**src/rtl/i2s_rx_pkg.sv**
```systemverilog
// i2s_rx_pkg: framing constants shared by the I2S receiver and transmitter
package i2s_rx_pkg;
  localparam int SLOTLEN = 32;
  localparam int POS_W = 6;
  localparam logic [POS_W-1:0] POS_SAT = 6'd63;
  localparam logic CH_LEFT = 1'b0;
  localparam logic CH_RIGHT = 1'b1;
endpackage

```
**src/rtl/i2s_slot_counter.sv**
```systemverilog
// i2s_slot_counter: lrclk edge detect, slot position counter and slot-length check
module i2s_slot_counter
  import i2s_rx_pkg::*;
(
  input  logic             bclk,
  input  logic             reset,
  input  logic             lrclk,
  output logic             chan,
  output logic [POS_W-1:0] pos,
  output logic             armed,
  output logic             slot_err,
  output logic             stall
);
  logic lr_q, lr_d, armed_q, armed_d, lr_edge;
  logic [POS_W-1:0] pos_q, pos_d;
  always_comb begin
    lr_d = lrclk;
    lr_edge = lrclk != lr_q;
    stall = lr_edge && armed_q && pos_q == POS_SAT;
    slot_err = lr_edge && armed_q && pos_q != POS_W'(SLOTLEN - 1);
    pos_d = lr_edge ? '0 : pos_q == POS_SAT ? pos_q : pos_q + POS_W'(1);
    // a stalled frame disarms so the following edge re-arms like a fresh start
    armed_d = lr_edge ? !stall : armed_q;
  end
  assign chan = lr_q;
  assign pos = pos_q;
  assign armed = armed_q;
  always_ff @(posedge bclk or posedge reset) begin
    if (reset) begin
      lr_q <= CH_LEFT;
      pos_q <= POS_W'(SLOTLEN - 1);
      armed_q <= 1'b0;
    end else begin
      lr_q <= lr_d;
      pos_q <= pos_d;
      armed_q <= armed_d;
    end
  end
endmodule

```
**src/rtl/i2s_rx.sv**
```systemverilog
// i2s_rx: I2S deserialiser delivering signed left/right samples with valid strobes
module i2s_rx
  import i2s_rx_pkg::*;
#(
  parameter int BITSIZE = 16
) (
  input  logic               bclk,
  input  logic               reset,
  input  logic               lrclk,
  input  logic               sdata,
  input  logic               err_clr,
  output logic [BITSIZE-1:0] sample_l,
  output logic [BITSIZE-1:0] sample_r,
  output logic               l_valid,
  output logic               r_valid,
  output logic               locked,
  output logic               sync_err
);
  logic chan, armed, slot_err, stall, cap, done;
  logic [POS_W-1:0] pos;
  logic [BITSIZE-1:0] shift_q, shift_d, word, sample_l_q, sample_l_d, sample_r_q, sample_r_d;
  logic l_valid_q, l_valid_d, r_valid_q, r_valid_d, locked_q, locked_d, sync_err_q, sync_err_d;
  i2s_slot_counter u_slot (
    .bclk     (bclk),
    .reset    (reset),
    .lrclk    (lrclk),
    .chan     (chan),
    .pos      (pos),
    .armed    (armed),
    .slot_err (slot_err),
    .stall    (stall)
  );
  always_comb begin
    cap = pos >= POS_W'(1) && pos <= POS_W'(BITSIZE);
    word = {shift_q[BITSIZE-2:0], sdata};
    // the LSB is taken straight from sdata so the word lands on its own sampling edge
    done = armed && pos == POS_W'(BITSIZE);
    shift_d = cap ? word : shift_q;
    l_valid_d = done && chan == CH_LEFT;
    r_valid_d = done && chan == CH_RIGHT;
    sample_l_d = l_valid_d ? word : sample_l_q;
    sample_r_d = r_valid_d ? word : sample_r_q;
    locked_d = stall ? 1'b0 : done ? 1'b1 : locked_q;
    sync_err_d = slot_err ? 1'b1 : err_clr ? 1'b0 : sync_err_q;
  end
  always_ff @(posedge bclk or posedge reset) begin
    if (reset) begin
      shift_q <= '0;
      sample_l_q <= '0;
      sample_r_q <= '0;
      l_valid_q <= 1'b0;
      r_valid_q <= 1'b0;
      locked_q <= 1'b0;
      sync_err_q <= 1'b0;
    end else begin
      shift_q <= shift_d;
      sample_l_q <= sample_l_d;
      sample_r_q <= sample_r_d;
      l_valid_q <= l_valid_d;
      r_valid_q <= r_valid_d;
      locked_q <= locked_d;
      sync_err_q <= sync_err_d;
    end
  end
  assign sample_l = sample_l_q;
  assign sample_r = sample_r_q;
  assign l_valid = l_valid_q;
  assign r_valid = r_valid_q;
  assign locked = locked_q;
  assign sync_err = sync_err_q;
endmodule

```
**config.mk**
```make
export PLATFORM = ihp-sg13g2
export DESIGN_NAME = i2s_rx
export DESIGN_NICKNAME = d
export VERILOG_FILES = /design/src/rtl/i2s_rx_pkg.sv /design/src/rtl/i2s_slot_counter.sv /design/src/rtl/i2s_rx.sv
export SDC_FILE = /design/constraint.sdc
export NUM_CORES = 1
export LEC_CHECK = 0
export ABC_CLOCK_PERIOD_IN_PS = 1800
export BUFFER_PORTS_ARGS = -buffer_cell sg13g2_buf_2
export CORE_MARGIN = 18
export CORE_UTILIZATION = 45
export CTS_CLUSTER_DIAMETER = 40
export DETAILED_ROUTE_END_ITERATION = 16
export PLACE_DENSITY_LB_ADDON = 0.12
export SLEW_MARGIN = 20
export SYNTH_ARGS = -nofsm -noshare
export SYNTH_HDL_FRONTEND = slang
export SYNTH_SLANG_ARGS = --single-unit
```
**constraint.sdc**
```tcl
create_clock -name bclk -period 1.8 [get_ports bclk]
set_input_delay 0.27 -clock bclk [delete_from_list [all_inputs] [get_ports bclk]]
set_output_delay 0.27 -clock bclk [all_outputs]
set_load 0.1 [all_outputs]
```
**ihp-sg13g2_excerpts/config.mk**
```make
# Excerpt of ihp-sg13g2/config.mk
# The design's config.mk overrides what is set with ?=.
export DONT_USE_CELLS += \
sg13g2_lgcp_1 \
sg13g2_sighold \
sg13g2_slgcp_1 \
sg13g2_dfrbp_2
export MIN_ROUTING_LAYER    ?= Metal2
export MAX_ROUTING_LAYER    ?= Metal5
```
**ihp-sg13g2_excerpts/tech.lef**
```lef
# Excerpt of ihp-sg13g2/lef/sg13g2_tech.lef
LAYER Metal2
  TYPE ROUTING ;
  DIRECTION VERTICAL ;
  PITCH 0.48 ;
  WIDTH 0.20 ;
END Metal2
LAYER Metal3
  TYPE ROUTING ;
  DIRECTION HORIZONTAL ;
  PITCH 0.42 ;
  WIDTH 0.20 ;
END Metal3
LAYER Metal4
  TYPE ROUTING ;
  DIRECTION VERTICAL ;
  PITCH 0.48 ;
  WIDTH 0.20 ;
END Metal4
LAYER Metal5
  TYPE ROUTING ;
  DIRECTION HORIZONTAL ;
  PITCH 0.42 ;
  WIDTH 0.20 ;
END Metal5
# Excerpt of ihp-sg13g2/lef/sg13g2_stdcell.lef
SITE CoreSite
  CLASS CORE ;
  SIZE 0.48 BY 3.78 ;
END CoreSite
```
**ihp-sg13g2_excerpts/setRC.tcl**
```tcl
# Excerpt of ihp-sg13g2/setRC.tcl
# Resistance in kohm and capacitance in pF, per um of wire. Final timing uses extracted values instead.
set_layer_rc -layer Metal2 -resistance 2.53519E-03 -capacitance 1.69121E-04
set_layer_rc -layer Metal3 -resistance 1.54329E-03 -capacitance 1.82832E-04
set_layer_rc -layer Metal4 -resistance 6.31424E-04 -capacitance 1.66454E-04
set_layer_rc -layer Metal5 -resistance 6.84051E-04 -capacitance 8.57431E-05
set_wire_rc -signal -resistance 2.07259E-03 -capacitance 1.73072E-04
set_wire_rc -clock -resistance 2.48603E-03 -capacitance 1.44812E-04
```
**ihp-sg13g2_excerpts/cells.lib**
```liberty
/* Excerpt of the cell library that the flow read, with its values unchanged. It holds, for a
   selection of cell families, the type with the most total area after synthesis (run 1). It also
   covers part of the worst setup path after layout (run 1). Some of that path's arcs have their
   delay table, in full. Further tables are examples, with their first few index points only. Other
   cells, attributes and tables are omitted. */
/* ihp-sg13g2/lib/sg13g2_stdcell_typ_1p20V_25C.lib */
library (sg13g2_stdcell_typ_1p20V_25C) {
  delay_model : table_lookup;
  capacitive_load_unit (1,pf);
  leakage_power_unit : "1pW";
  time_unit : "1ns";
  voltage_unit : "1V";
  nom_temperature : 25;
  nom_voltage : 1.2;
  operating_conditions (sg13g2_stdcell_typ_1p20V_25C) {
    process : 1;
    temperature : 25;
    voltage : 1.2;
  }
  power_lut_template (POWER_7x7ds1) {
    variable_1 : input_transition_time;
    variable_2 : total_output_net_capacitance;
  }
  lu_table_template (TIMING_DELAY_7x7ds1) {
    variable_1 : input_net_transition;
    variable_2 : total_output_net_capacitance;
  }
  power_lut_template (passive_POWER_7x1ds1) {
    variable_1 : input_transition_time;
  }
  cell (sg13g2_a21oi_1) {
    area : 9.072;
    cell_leakage_power : 114.477;
    pin (Y) {
      direction : "output";
      function : "!((A1*A2)+B1)";
    }
    pin (A1) {
      direction : "input";
      capacitance : 0.00301392;
      rise_capacitance : 0.00298592;
      fall_capacitance : 0.00304192;
    }
    pin (A2) {
      direction : "input";
      capacitance : 0.00304949;
      rise_capacitance : 0.00309582;
      fall_capacitance : 0.00300316;
    }
    pin (B1) {
      direction : "input";
      capacitance : 0.00287829;
      rise_capacitance : 0.0029488;
      fall_capacitance : 0.00280779;
    }
  }
  cell (sg13g2_buf_1) {
    area : 7.2576;
    pin (X) {
      direction : "output";
      function : "A";
      timing () {
        related_pin : "A";
        timing_sense : positive_unate;
        timing_type : combinational;
        cell_rise (TIMING_DELAY_7x7ds1) {
          index_1 ("0.0186, 0.0966, 0.174, 0.3294, 0.6408, 1.263, 2.5074");
          index_2 ("0.001, 0.0234, 0.039, 0.0648, 0.108, 0.18, 0.3");
          values ( \
            "0.0497009, 0.115315, 0.158891, 0.230819, 0.350969, 0.551218, 0.884669", \
            "0.0829743, 0.149228, 0.192875, 0.26469, 0.385024, 0.585176, 0.91895", \
            "0.103788, 0.170779, 0.214343, 0.286279, 0.406452, 0.606907, 0.940268", \
            "0.132908, 0.202704, 0.246186, 0.317797, 0.437829, 0.63809, 0.971759", \
            "0.172056, 0.249008, 0.292117, 0.363637, 0.483223, 0.683356, 1.01661", \
            "0.224761, 0.315172, 0.358203, 0.429152, 0.5489, 0.747993, 1.08054", \
            "0.295565, 0.406667, 0.45348, 0.525325, 0.64542, 0.845755, 1.1786" \
          );
        }
      }
    }
    pin (A) {
      direction : "input";
      capacitance : 0.00226339;
      rise_capacitance : 0.00229273;
      fall_capacitance : 0.00223405;
    }
  }
  cell (sg13g2_dfrbpq_1) {
    area : 48.9888;
    cell_leakage_power : 510.516;
    pin (Q) {
      direction : "output";
      function : "IQ";
    }
    pin (CLK) {
      direction : "input";
      capacitance : 0.00276968;
      rise_capacitance : 0.00296935;
      fall_capacitance : 0.00253673;
      internal_power () {
        rise_power (passive_POWER_7x1ds1) {
          index_1 ("0.0186, 0.0966");
          values ( \
            "0.0110468, 0.0106605" \
          );
        }
      }
    }
    pin (D) {
      direction : "input";
      capacitance : 0.00141962;
      rise_capacitance : 0.00140953;
      fall_capacitance : 0.00142972;
    }
    pin (RESET_B) {
      direction : "input";
      capacitance : 0.00508666;
      rise_capacitance : 0.00509659;
      fall_capacitance : 0.00507838;
    }
    ff (IQ,IQN) {
      clear : "RESET_B'";
      clocked_on : "CLK";
      next_state : "D";
    }
  }
  cell (sg13g2_mux2_1) {
    area : 18.144;
    cell_leakage_power : 246.339;
    pin (X) {
      direction : "output";
      function : "(!S*A0)+(S*A1)";
      internal_power () {
        related_pin : "S";
        rise_power (POWER_7x7ds1) {
          index_1 ("0.0186, 0.0966, 0.174");
          index_2 ("0.001, 0.0234");
          values ( \
            "0.00907677, 0.00945737", \
            "0.00898543, 0.00934673", \
            "0.00895423, 0.00924473" \
          );
        }
      }
    }
    pin (A0) {
      direction : "input";
      capacitance : 0.00278055;
      rise_capacitance : 0.00282301;
      fall_capacitance : 0.00273808;
    }
    pin (A1) {
      direction : "input";
      capacitance : 0.00288461;
      rise_capacitance : 0.0029269;
      fall_capacitance : 0.00284232;
    }
    pin (S) {
      direction : "input";
      capacitance : 0.00505031;
      rise_capacitance : 0.00509659;
      fall_capacitance : 0.00500403;
    }
  }
  cell (sg13g2_nand4_1) {
    area : 10.8864;
    pin (Y) {
      direction : "output";
      function : "!(A*B*C*D)";
      timing () {
        related_pin : "C";
        timing_sense : negative_unate;
        timing_type : combinational;
        cell_fall (TIMING_DELAY_7x7ds1) {
          index_1 ("0.0186, 0.0966, 0.174, 0.3294, 0.6408, 1.263, 2.5074");
          index_2 ("0.001, 0.0234, 0.039, 0.0648, 0.108, 0.18, 0.3");
          values ( \
            "0.0791897, 0.257114, 0.379621, 0.581898, 0.920276, 1.48483, 2.42468", \
            "0.10484, 0.287102, 0.410026, 0.612881, 0.951772, 1.51633, 2.45636", \
            "0.122763, 0.31317, 0.436788, 0.639716, 0.978718, 1.5433, 2.48382", \
            "0.149237, 0.359991, 0.487556, 0.692292, 1.03187, 1.59691, 2.53813", \
            "0.184844, 0.43981, 0.57861, 0.793643, 1.13878, 1.70466, 2.64554", \
            "0.231357, 0.56474, 0.728882, 0.968928, 1.3381, 1.91894, 2.86522", \
            "0.305536, 0.750595, 0.96008, 1.24848, 1.67121, 2.30329, 3.28792" \
          );
        }
      }
    }
    pin (A) {
      direction : "input";
      capacitance : 0.00287103;
      rise_capacitance : 0.00290247;
      fall_capacitance : 0.00283958;
    }
    pin (B) {
      direction : "input";
      capacitance : 0.00301034;
      rise_capacitance : 0.00310698;
      fall_capacitance : 0.00291369;
    }
    pin (C) {
      direction : "input";
      capacitance : 0.00302907;
      rise_capacitance : 0.00313842;
      fall_capacitance : 0.00291972;
    }
    pin (D) {
      direction : "input";
      capacitance : 0.00299934;
      rise_capacitance : 0.00312127;
      fall_capacitance : 0.00287742;
    }
  }
  cell (sg13g2_nor4_2) {
    area : 21.7728;
    pin (Y) {
      direction : "output";
      function : "!(A+B+C+D)";
      timing () {
        related_pin : "C";
        timing_sense : negative_unate;
        timing_type : combinational;
        cell_rise (TIMING_DELAY_7x7ds1) {
          index_1 ("0.0186, 0.0966, 0.174, 0.3294, 0.6408, 1.263, 2.5074");
          index_2 ("0.001, 0.0468, 0.078, 0.1296, 0.216, 0.36, 0.6");
          values ( \
            "0.0914896, 0.366506, 0.550948, 0.855455, 1.36546, 2.2153, 3.6316", \
            "0.115165, 0.392629, 0.577629, 0.883228, 1.39341, 2.24354, 3.6603", \
            "0.13108, 0.416917, 0.602156, 0.908036, 1.41844, 2.26848, 3.6865", \
            "0.153907, 0.466131, 0.653109, 0.959166, 1.47017, 2.32141, 3.73868", \
            "0.184139, 0.555214, 0.753106, 1.06475, 1.57717, 2.42881, 3.84633", \
            "0.230443, 0.693614, 0.92144, 1.25852, 1.78741, 2.64101, 4.05772", \
            "0.308915, 0.898428, 1.17894, 1.57503, 2.16212, 3.05847, 4.48963" \
          );
        }
      }
    }
    pin (A) {
      direction : "input";
      capacitance : 0.00575888;
      rise_capacitance : 0.00569235;
      fall_capacitance : 0.0058254;
    }
    pin (B) {
      direction : "input";
      capacitance : 0.00571716;
      rise_capacitance : 0.00569981;
      fall_capacitance : 0.0057345;
    }
    pin (C) {
      direction : "input";
      capacitance : 0.00567206;
      rise_capacitance : 0.00570015;
      fall_capacitance : 0.00564397;
    }
    pin (D) {
      direction : "input";
      capacitance : 0.00553397;
      rise_capacitance : 0.00571868;
      fall_capacitance : 0.00534926;
    }
  }
  cell (sg13g2_o21ai_1) {
    area : 9.072;
    cell_leakage_power : 126.64;
    pin (Y) {
      direction : "output";
      function : "!((A1+A2)*B1)";
    }
    pin (A1) {
      direction : "input";
      capacitance : 0.00337155;
      rise_capacitance : 0.00346418;
      fall_capacitance : 0.00327892;
    }
    pin (A2) {
      direction : "input";
      capacitance : 0.0033406;
      rise_capacitance : 0.00352754;
      fall_capacitance : 0.00315366;
    }
    pin (B1) {
      direction : "input";
      capacitance : 0.00320963;
      rise_capacitance : 0.00329962;
      fall_capacitance : 0.00311964;
    }
  }
}
```
# Yosys cells after proc, flatten, opt, wreduce, memory -nomap -nowiden
# Cells that the tools add are included.
[op_classes]
addsub = 1
n_lt_le_gt_ge = 2
n_eq_ne = 5
mux = 6
bitwise = 1
reduce_logical = 10
[op_table]
columns = ["cell", "count"]
rows = [
  ["6-bit 2-to-1 mux", 2],
  ["1-bit logical AND", 7],
  ["6-bit by 1-bit adder with 6-bit output, second input constant", 1],
  ["6-bit by 5-bit == test with 1-bit output, second input constant", 1],
  ["6-bit == test, second input constant", 1],
  ["6-bit by 1-bit >= comparator with 1-bit output, second input constant", 1],
  ["6-bit by 5-bit less-or-equal comparator with 1-bit output, second input constant", 1],
  ["6-bit by 5-bit inequality test with 1-bit output, second input constant", 1],
  ["1-bit 2-to-1 mux", 4],
  ["2-bit nonzero test", 2],
  ["2-bit by 1-bit inequality test with 1-bit output, second input constant", 1],
  ["1-bit zero test", 1],
  ["1-bit inequality test", 1],
  ["1-bit NOT", 1],
]
[word_totals]
reg_bits = 59
inputBits = 5
out_inout_bits = 36

# Logic depth before layout (Yosys ltp)
# Gate-level depths: netlist (run 1).
[logic_depth]
ltp_word = 4
mapped_depth = 5
ltp_nobuf = 3

# Hierarchy
# A second synthesis (run 1) with hierarchy kept.
[unflattened]
hier_cells = 158
hier_area_um2 = 4314.6
[modules_own_cells]
columns = ["mod", "n_inst", "cells_each", "area_per_inst_um2"]
rows = [
  ["i2s_rx", 1, 117, 3610.7],
  ["i2s_slot_counter", 1, 41, 704.0],
]

# Worst setup path before layout (run 1)
# OpenSTA, ideal clock, no wires.
[synth_path]
path_kind = "flip-flop to flip-flop"
start = "register u_slot.pos_q[2] (netlist: u_slot.pos[2])"
end = "register sample_l_q[0] (netlist: sample_l[0])"
setup_time_ns = 0.126
t_arrival_ns = 1.114
path_slack_ns = 0.560
stages_incl_launch_ff = 5
period_less_slack_ns = 1.240
path_cell_list = "dfrbpq_1 > nand4_1 > nor4_2 > buf_8 > mux2_1"
[synth_via]
elab_chain_cells = 3
[synth_rtl]
columns = ["item", "line_no", "text"]
rows = [
  ["start, declared", "i2s_slot_counter.sv:15", "logic [POS_W-1:0] pos_q, pos_d;"],
  ["start signal, assigned", "i2s_slot_counter.sv:31", "pos_q <= POS_W'(SLOTLEN - 1);"],
  ["start signal, assigned", "i2s_slot_counter.sv:35", "pos_q <= pos_d;"],
  ["6-bit by 5-bit == test with 1-bit output", "i2s_rx.sv:37", "done = armed && pos == POS_W'(BITSIZE);"],
  ["1-bit logical AND", "i2s_rx.sv:37", ""],
  ["1-bit logical AND", "i2s_rx.sv:39", "l_valid_d = done && chan == CH_LEFT;"],
  ["named net l_valid_d", "i2s_rx.sv:22", "logic l_valid_q, l_valid_d, r_valid_q, r_valid_d, locked_q, locked_d, sync_err_q, sync_err_d;"],
  ["end signal, assigned", "i2s_rx.sv:57", "sample_l_q <= sample_l_d;"],
  ["end, declared", "i2s_rx.sv:21", "logic [BITSIZE-1:0] shift_q, shift_d, word, sample_l_q, sample_l_d, sample_r_q, sample_r_d;"],
]
# The timed path passes the listed nets, and every way through them passes these cells.
# A chain may end at the register's enable or synchronous reset.

# Final worst setup path (run 1)
[layout_path]
start = "register u_slot.pos_q[2] (netlist: u_slot.pos[2])"
end = "register sample_l_q[8] (netlist: sample_l[8])"
[layout_via]
elab_chain_cells = 3
[layout_rtl]
columns = ["item", "line_no"]
rows = [
  ["6-bit by 5-bit == test with 1-bit output", "i2s_rx.sv:37"],
  ["1-bit logical AND", "i2s_rx.sv:37"],
  ["1-bit logical AND", "i2s_rx.sv:39"],
]
# No other way between the ends.

# The excerpt's cells in the synthesized netlist (run 1)
[synth_cell_usage]
columns = ["lib_cell", "count", "area_um2"]
rows = [
  ["dfrbpq_1", 59, 2890.3],
  ["mux2_1", 40, 725.8],
  ["a21oi_1", 4, 36.3],
  ["o21ai_1", 4, 36.3],
  ["buf_1", 3, 21.8],
  ["nand4_1", 2, 21.8],
  ["nor4_2", 1, 21.8],
  ["types not in the excerpt (17)", 38, 442.7],
  ["total", 151, 4196.7],
]

# Slew, load and delay along the final worst setup path (run 1)
# Extracted parasitics: loads include the wires, and delays are computed at the effective capacitance, not at the whole load.
[layout_launch]
path_kind = "flip-flop to flip-flop"
launch_clock_arrival_ns = 0.3228
[layout_path_arcs]
columns = ["lib_cell", "arc", "edge_in_out", "input_wire_delay_ns", "input_transition_ns", "load_pF", "arc_delay_ns"]
rows = [
  ["dfrbpq_1", "CLK->Q", "rise->rise", 0.0000, 0.0301, 0.0228, 0.2255],
  ["nand4_1", "C->Y", "rise->fall", 0.0001, 0.0992, 0.0133, 0.2056],
  ["nor4_2", "C->Y", "fall->rise", 0.0001, 0.1803, 0.0242, 0.2770],
  ["buf_1", "A->X", "rise->rise", 0.0004, 0.2608, 0.0584, 0.2855],
  ["mux2_1", "S->X", "rise->fall", 0.0009, 0.2424, 0.0051, 0.2188],
]
[layout_capture]
t_arrival_ns = 1.5367
required_time_ns = 2.0053
path_slack_ns = 0.4686

==> metrics.txt, run 1 <==
DIE WIDTH=132.6 microns; CTS tree=built; Die Height=132.6 microns; Die ar.=0.01757 sq mm; total gr overflow=0; Total Routing Usage GR=5.486%; number of hold buffers added after cts=0; core area=0.009072 sq mm; Vias/cell=5.919; CTS clk-pin slew, worst paths=0.03 ns; CP Capture Type=flip-flop; Logic pwr share=6.6%; setup violators final=0; Filler cells=450; first-pass GRT wire length=10100 microns; Via Count=1320; vias in the first global route=1477; Place WS=0.4485 ns; area of the multi-input gates=0.001225 sq mm; initial antenna violation count=0; Reg area=0.002890 sq mm; PwrDens=668.9 mW/mm^2; max-slew violation count=0; CP max FO=8; Final Power=3.368 mW; fin crit period=1.331 ns; register area share after synthesis=68.87%; clk buf depth=2; CTS resizes=0; Clk pwr share=30.9%; syn_area_per_cell=27.79 sq um; # Taps=0; share of cells above drive strength 1=30.49%; Slew @ Worst Pin=0.4202 ns; Nets=225; cell count after synthesis=151; dpl hpwl=4774 microns; failing checks=fanout limit; Layout area overhead=19.97%; Switching Share=16.65%; Post-CTS Setup Inserts=0; Crit path buffers/inverters=1; Largest delay share family, worst path=simple AND/OR/NAND/NOR gates; Mapped Area=0.004197 sq mm; CTS Root Cell=buf_4; DRC=0; Max stage delay on crit path=0.29 ns; YS warnings=1; ant diodes=0; Final period util=73.97%; drt initial violations=61; port bufs=40; Critical Path RT=2.01 ns; Leak=292.4 nW; Hold Crit Class=primary input to flip-flop; Clock Latency Late Sink=0.33 ns; Final Hold Vio Count=0; total CTS buffers=17; Ports=41; clk_skew=0.003219 ns; Final WS setup=0.4686 ns; Peak VDD IR=4.522 mV; Row Count=25; CTS HTree Levels=4; Setup Total Neg Slack=0 ns; crit path DAT=1.54 ns; DR WL/cell=28.60 microns; Initial Util=46.26%; number of detailed-route iterations in the first pass=4; Fmax=751.1 MHz; Yosys cell types=24; Power Internal=2.807 mW; clk sinks=59; Slowest cell on crit path=buf_1; Detail Route Antenna Nets=0; final WL=6378 microns; cells along the critical path=nand4_1, nor4_2, buf_1, mux2_1; Synth Register Bits=59; max_slew headroom=83.24%; gpl congestion=0.5143; RSZ-0062 raised after global routing=false; CP Class=flip-flop to flip-flop; startpoint types=flip-flop; outcome=complete, but fails checks; max-fanout violation count=1; power share of the sequential group=62.6%; MaxCap Viol Count=0; syn nets=156; largest net degree at the start of global routing=17; Sw Pwr=0.5608 mW
power by group through the flow:
stage,sequential (mW),combinational (mW),clock (mW)
floorplan,2.10,0.176,0
global placement,2.12,0.217,0
detailed placement,2.13,0.222,0
CTS,2.11,0.225,1.06
global route,2.14,0.243,1.12
finish,2.11,0.221,1.04
placed cells by master (no fill, tap or decap), drive strengths merged:
master and n:
buf 72, dfrbpq 59, mux2 48, inv 10, nor2 4, o21ai 4
a21oi 4, nor2b 3, nand3 3, or2 3, nand4 2, nand2b 2
nand2 2, nor4 2, and4 1, xnor2 1, xor2 1, a21o 1
a22oi 1
area by class of cell:
| cell class | instances | share of cell area [%] |
|---|---|---|
| clock inverter | 5 | 0.5405 |
| inverter | 5 | 0.5405 |
| timing repair buffer | 55 | 9.405 |
| clock buffer | 17 | 7.784 |
| sequential | 59 | 57.41 |
| multi-input combinational | 82 | 24.32 |
sequential cells by signal, indices dropped and copies added, names as in the netlist:
name,flops
sample_l,16
locked,1
sample_r,16
u_slot.armed,1
shift_q,15
u_slot.chan,1
u_slot.pos,6
r_valid,1
l_valid,1
sync_err,1
routing by layer:
layer   GRT usage, %  vias up  wire length, microns
Metal3         8.579        7                  2753
Metal1             -      726                     -
Metal4             0        0                    53
Metal2         14.07      587                  3571
Metal5             0        -                     0
synthesized netlist by cell type (all sizes together):
library cell / n / area, sq um
a21oi: 4 / 36.29
dfrbpq: 59 / 2890
mux2: 48 / 885.4
inv: 5 / 27.22
nand2b: 2 / 18.14
nand4: 2 / 21.77
nor2: 4 / 29.03
xnor2: 1 / 14.52
a22oi: 1 / 10.85
o21ai: 4 / 36.29
nand3: 3 / 27.22
a21o: 1 / 12.70
nand2: 2 / 14.52
nor4: 2 / 32.66
or2: 3 / 29.03
nor2b: 3 / 27.22
and4: 1 / 14.52
xor2: 1 / 14.52
buf: 5 / 54.43
through the flow:
stage                     hold slack, ns  std cells  area [sq um]  utilization [%]
final                            0.05557        223          5035            55.50
after global routing             0.02798        223          5035            55.50
after CTS                        0.04308        223          5035            55.50
after detailed placement          0.3091        201          4616            50.88
after global placement            0.2950        201          4616            50.88
after floorplan                   0.2915        151          4197                -
logic make-up after synthesis:
logic type      share of synthesized area [%]
simple gates                            5.102
mux                                     21.10
flops                                   68.87
buf+inv                                 1.946
xor+xnor                               0.6917
compound gates                          2.291
worst paths after layout:
check	slack [ns]	cells past startpoint	start	to
worst min register to register	0.31	2	locked	locked
worst max register to register	0.47	4	u_slot.pos[2]	sample_l[8]
max in group asynchronous	1.05	4	reset	u_slot.pos[0]
worst max-delay path	0.47	4	u_slot.pos[2]	sample_l[8]
min in group asynchronous	0.30	2	reset	shift_q[6]
worst min-delay path	0.06	1	lrclk	u_slot.chan
(Power assumes the default switching activity.)
==> run 2, diff against run 1 <==
--- a/config.mk
+++ b/config.mk
@@ -5,7 +5,7 @@
 export SDC_FILE = /design/constraint.sdc
 export NUM_CORES = 1
 export LEC_CHECK = 0
-export ABC_CLOCK_PERIOD_IN_PS = 1800
+export ABC_CLOCK_PERIOD_IN_PS = 1300
 export BUFFER_PORTS_ARGS = -buffer_cell sg13g2_buf_2
 export CORE_MARGIN = 18
 export CORE_UTILIZATION = 45
==> constraint.sdc (replaced) <==
create_clock -name bclk -period 1.3 [get_ports bclk]
set_input_delay 0.195 -clock bclk [delete_from_list [all_inputs] [get_ports bclk]]
set_output_delay 0.195 -clock bclk [all_outputs]
set_load 0.1 [all_outputs]
==> metrics.txt, run 2 (synthesis results as in run 1) <==
fin crit period=1.216 ns (-0.1151 ns); DR WL/cell=27.87 microns (-2.6%); Peak VDD IR=4.404 mV (-2.6%); largest net degree at the start of global routing=17 (unchanged); # Taps=0 (unchanged); setup violators final=0 (unchanged); share of cells above drive strength 1=32.61% (+2.1 points); DP Cell Count=207 (+3.0%); ant diodes=0 (unchanged); most frequent cells in the layout=59 x dfrbpq_1, 46 x buf_2, 40 x mux2_1; dpl hpwl=4811 microns (+0.78%); max-fanout violation count=1 (unchanged); clk_skew=0.003261 ns (+0.00004196 ns); max_slew headroom=91.18% (+7.9 points); Die Height=132.6 microns (unchanged); Setup Total Neg Slack=0 ns (unchanged); Hold Crit Class=primary input to flip-flop; total gr overflow=0 (unchanged); initial antenna violation count=0 (unchanged); final WL=6409 microns (+0.49%); CP Class=flip-flop to flip-flop; Post-Layout Cell Count=230 (+3.1%); Slew @ Worst Pin=0.2212 ns (-0.1989 ns); Post-CTS Setup Inserts=0 (unchanged); Initial Util=46.26% (unchanged); most common cell after layout, fill and taps aside=dfrbpq_1; total CTS buffers=17 (unchanged); Via Count=1376 (+4.2%); first-pass GRT wire length=10520 microns (+4.1%); Clock Latency Late Sink=0.33 ns (about the same); PwrDens=913.9 mW/mm^2 (+37%); Layout area overhead=21.83%; DRC=0 (unchanged); Final period util=93.56% (+20 points); routed wl Metal4=10 microns (-81%); number of detailed-route iterations in the first pass=4 (unchanged); clk sinks=59 (unchanged); failing checks=fanout limit; Leak=283.0 nW (-3.2%); vias in the first global route=1513 (+2.4%); clk buf depth=2 (unchanged); max-slew violation count=0 (unchanged); drt initial violations=44 (-28%); CTS tree=built; CP max FO=8 (unchanged); MaxCap Viol Count=0 (unchanged); CP Capture Type=flip-flop; Critical Path RT=1.51 ns (-0.50 ns); Ports=41 (unchanged); DR WL Metal3=2788 microns (+1.3%); Final Hold Vio Count=0 (unchanged); RSZ-0062 raised after global routing=false; Row Count=25 (unchanged); startpoint types=flip-flop; outcome=complete, but fails checks; Total Routing Usage GR=5.672% (+0.19 points); core area=0.009072 sq mm (unchanged); CTS HTree Levels=4 (unchanged); crit path DAT=1.42 ns (-0.12 ns); Fmax=822.1 MHz (+9.5%); CTS clk-pin slew, worst paths=0.03 ns (about the same); gpl congestion=0.5039 (-2.0%); DIE WIDTH=132.6 microns (unchanged); Metal2 WL=3611 microns (+1.1%); Nets=232 (+3.1%); Detail Route Antenna Nets=0 (unchanged); Die ar.=0.01757 sq mm (unchanged); Filler cells=472 (+4.9%); CTS Root Cell=buf_4; Vias/cell=5.983 (+1.1%); port bufs=40 (unchanged)
## run 2: changes by cell type in the layout (fill, tap and decap cells not counted)
cell,previous run,this run
inv_1,10,9
buf_4,1,2
dlygate4sd3_1,0,1
inv_2,0,1
buf_2,41,46
## run 2: cell type report
| cell class | count | area, sq um | share of cell area, % |
|---|---|---|---|
| Timing Repair Buffer | 62 | 549.8 | 10.75 |
| Inverter | 5 | 29.03 | 0.5678 |
| Clock buffer | 17 | 391.9 | 7.665 |
| Multi-Input combinational cell | 82 | 1225 | 23.95 |
| Clock inverter | 5 | 27.22 | 0.5323 |
| Sequential cell | 59 | 2890 | 56.53 |
## run 2: through the flow
stage	total power [mW]	setup WS, ns	util (%)	cell area, sq um	hold WS (ns)
after global placement	3.248	0.1304	51.50	4672	0.2983
after detailed placement	3.266	0.08071	51.50	4672	0.3096
final	4.673	0.08367	56.36	5113	0.05227
after CTS	4.716	0.05767	56.30	5108	0.04305
after global routing	4.863	0.02156	56.36	5113	0.03384
after floorplan	3.149	0.06045	-	4199	0.2272
## run 2: path summary, 6_finish.rpt
path,cells after the start,start,slack [ns],to
max in group asynchronous,4,reset,0.74,sample_l[4]
worst max register to register,5,u_slot.pos[0],0.08,sample_l[8]
worst min-delay path,3,err_clr,0.05,sync_err
worst min register to register,2,locked,0.31,locked
min in group asynchronous,2,reset,0.11,sample_r[7]
worst max-delay path,5,u_slot.pos[0],0.08,sample_l[8]
## run 2: report_power, final
part / internal (mW) / total (mW) / switching (mW)
Combinational: 0.194 / 0.311 / 0.117
Sequential: 2.76 / 2.92 / 0.159
Clock: 0.936 / 1.44 / 0.503
Total: 3.89 / 4.67 / 0.779
## run 2: what timing repair did
action | in CTS | in global routing
endpoints found under the setup margin | 0 | 6
hold buffers | 1 | 0
hold endpoints to repair | 1 | 0
resized for setup | 0 | 1
## run 2: metal layers
| metal | vias to the layer above | share of wire [%] | GRT usage [%] |
|---|---|---|---|
| Metal1 | 737 | - | - |
| Metal2 | 632 | 56 | 14.50 |
| Metal3 | 7 | 44 | 8.902 |
| Metal4 | 0 | 0.16 | 0 |
| Metal5 | - | 0 | 0 |
## run 2: worst max-delay path: stages, from the launching register on
cell and delay [ns]:
dfrbpq_1 0.23, nand4_1 0.20, nor4_2 0.18, buf_1 0.16, buf_4 0.15, mux2_1 0.17
==> run 3, diff against run 2 <==
--- a/config.mk
+++ b/config.mk
@@ -11,6 +11,7 @@
 export CORE_UTILIZATION = 45
 export CTS_CLUSTER_DIAMETER = 40
 export DETAILED_ROUTE_END_ITERATION = 16
+export GPL_TIMING_DRIVEN = 0
 export PLACE_DENSITY_LB_ADDON = 0.12
 export SLEW_MARGIN = 20
 export SYNTH_ARGS = -nofsm -noshare
==> metrics.txt, run 3 (synthesis results as in run 1) <==
Leak=285.8 nW (+0.99%); Initial Util=46.26% (unchanged); gpl congestion=0.4971 (-1.3%); Clock Latency Late Sink=0.32 ns (about the same); Ports=41 (unchanged); Setup Total Neg Slack=0 ns (unchanged); initial antenna violation count=0 (unchanged); CTS HTree Levels=4 (unchanged); CP Class=flip-flop to flip-flop; Row Count=25 (unchanged); CP max FO=8 (unchanged); Peak VDD IR=6.739 mV (+53%); core area=0.009072 sq mm (unchanged); Via Count=1336 (-2.9%); max-slew violation count=0 (unchanged); CTS clk-pin slew, worst paths=0.03 ns (about the same); cells along the critical path=nand4_1, buf_1, nor4_2, buf_8, buf_4, mux2_1; total gr overflow=0 (unchanged); Slowest cell on crit path=dfrbpq_1; drt initial violations=53 (+20%); outcome=complete, but fails checks; crit path DAT=1.43 ns (about the same); vias in the first global route=1510 (-0.20%); port bufs=40 (unchanged); Final period util=94.30% (+0.74 points); dpl hpwl=4866 microns (+1.1%); CTS Root Cell=buf_4; DR WL/cell=28.07 microns (+0.75%); most frequent cells in the layout=58 x dfrbpq_1, 43 x buf_2, 40 x mux2_1; Nets=231 (-0.43%); Highest Signal Layer=Metal4; DR WL Metal3=2654 microns (-4.8%); Metal2 WL=3729 microns (+3.3%); PwrDens=908.7 mW/mm^2 (-0.57%); largest net degree at the start of global routing=17 (unchanged); total CTS buffers=17 (unchanged); DIE WIDTH=132.6 microns (unchanged); Post-DP Area=0.004656 sq mm (-0.35%); RSZ-0062 raised after global routing=false; MaxCap Viol Count=0 (unchanged); failing checks=fanout limit; clk buf depth=2 (unchanged); Layout area overhead=22.31%; clk sinks=59 (unchanged); internal reg-to-reg setup slack=0.07 ns (about the same); share of cells above drive strength 1=33.19% (+0.58 points); Die Height=132.6 microns (unchanged); Max stage delay on crit path=0.23 ns (about the same); Die ar.=0.01757 sq mm (unchanged); max-fanout violation count=1 (unchanged); Critical Path RT=1.51 ns (about the same); ant diodes=0 (unchanged); Slew @ Worst Pin=0.3989 ns (+0.1777 ns); max_slew headroom=84.09% (-7.1 points); Total Routing Usage GR=5.545% (-0.13 points); Detail Route Antenna Nets=0 (unchanged); first-pass GRT wire length=10190 microns (-3.1%); post-route cell area=0.005133 sq mm (+0.39%); final WL=6429 microns (+0.31%); Vias/cell=5.834 (-2.5%); number of detailed-route iterations in the first pass=4 (unchanged); clk_skew=0.004124 ns (+0.0008632 ns); Hold Crit Class=primary input to flip-flop; startpoint types=flip-flop; # Taps=0 (unchanged); DRC=0 (unchanged); Final Hold Vio Count=0 (unchanged); CP Capture Type=flip-flop; Fmax=815.7 MHz (-0.78%); routed wl Metal4=45 microns (+350%); CTS tree=built; fin crit period=1.226 ns (+0.009605 ns); most common cell after layout, fill and taps aside=dfrbpq_1; setup violators final=0 (unchanged)
==> run 3: cell count changes in the layout (fill, tap and decap cells not counted) <==
cell | previous run | this run
buf_2 | 46 | 43
buf_4 | 2 | 4
buf_1 | 14 | 13
buf_8 | 16 | 17
dfrbpq_1 | 59 | 58
dfrbpq_2 | 0 | 1
==> run 3: path summary, 6_finish.rpt <==
path,start,end,cells past startpoint
max,u_slot.pos[0],sample_l[0],6
min,err_clr,sync_err,3
max reg2reg,u_slot.pos[0],sample_l[0],6
min reg2reg,locked,locked,2
max in group asynchronous,reset,sample_r[4],5
min in group asynchronous,reset,shift_q[5],3
==> run 3: layout make-up <==
class	instances	area [sq um]
Fill cell	455	3939
Sequential cell	59	2892
Multi-Input combinational cell	82	1225
Timing Repair Buffer	57	513.5
Clock buffer	17	391.9
Buffer	4	54.43
Inverter	5	29.03
Clock inverter	5	27.22
==> run 3: critical path, delay by kind of cell, from the launching register on <==
kind	cells	cell delay, ns
AND/OR/NAND/NOR	2	0.34
buffers and inverters	3	0.36
multiplexers	1	0.17
flip-flops	1	0.23
==> run 3: timing repair <==
item	in CTS	in global routing
setup endpoints to repair	33	14
endpoints found under the hold margin	1	0
setup buffers	2	1
resized for setup	7	2
pin swaps	2	2
hold buffers	1	0
==> run 3: routing by layer <==
metal / GRT usage [%] / vias to the layer above
Metal2: 14.53 / 589
Metal3: 8.438 / 9
Metal1: - / 738
Metal4: 0 / 0
Metal5: 0 / -
==> run 3: where the power goes <==
group	internal [mW]	switching (mW)
combinational	0.197	0.120
sequential	2.76	0.159
clock	0.935	0.489
total	3.90	0.768
==> run 3: stage by stage <==
step	setup WS, ns	cells	utilization (%)	hold WS, ns	power, mW
floorplan	0.06045	151	-	0.2272	3.149
global placement	-0.1698	191	50.28	0.2946	3.229
detailed placement	-0.4910	204	51.32	0.3082	3.264
CTS	0.02765	228	56.42	0.04550	4.698
global route	0.01251	229	56.58	0.03167	4.849
finish	0.07406	229	56.58	0.05704	4.664
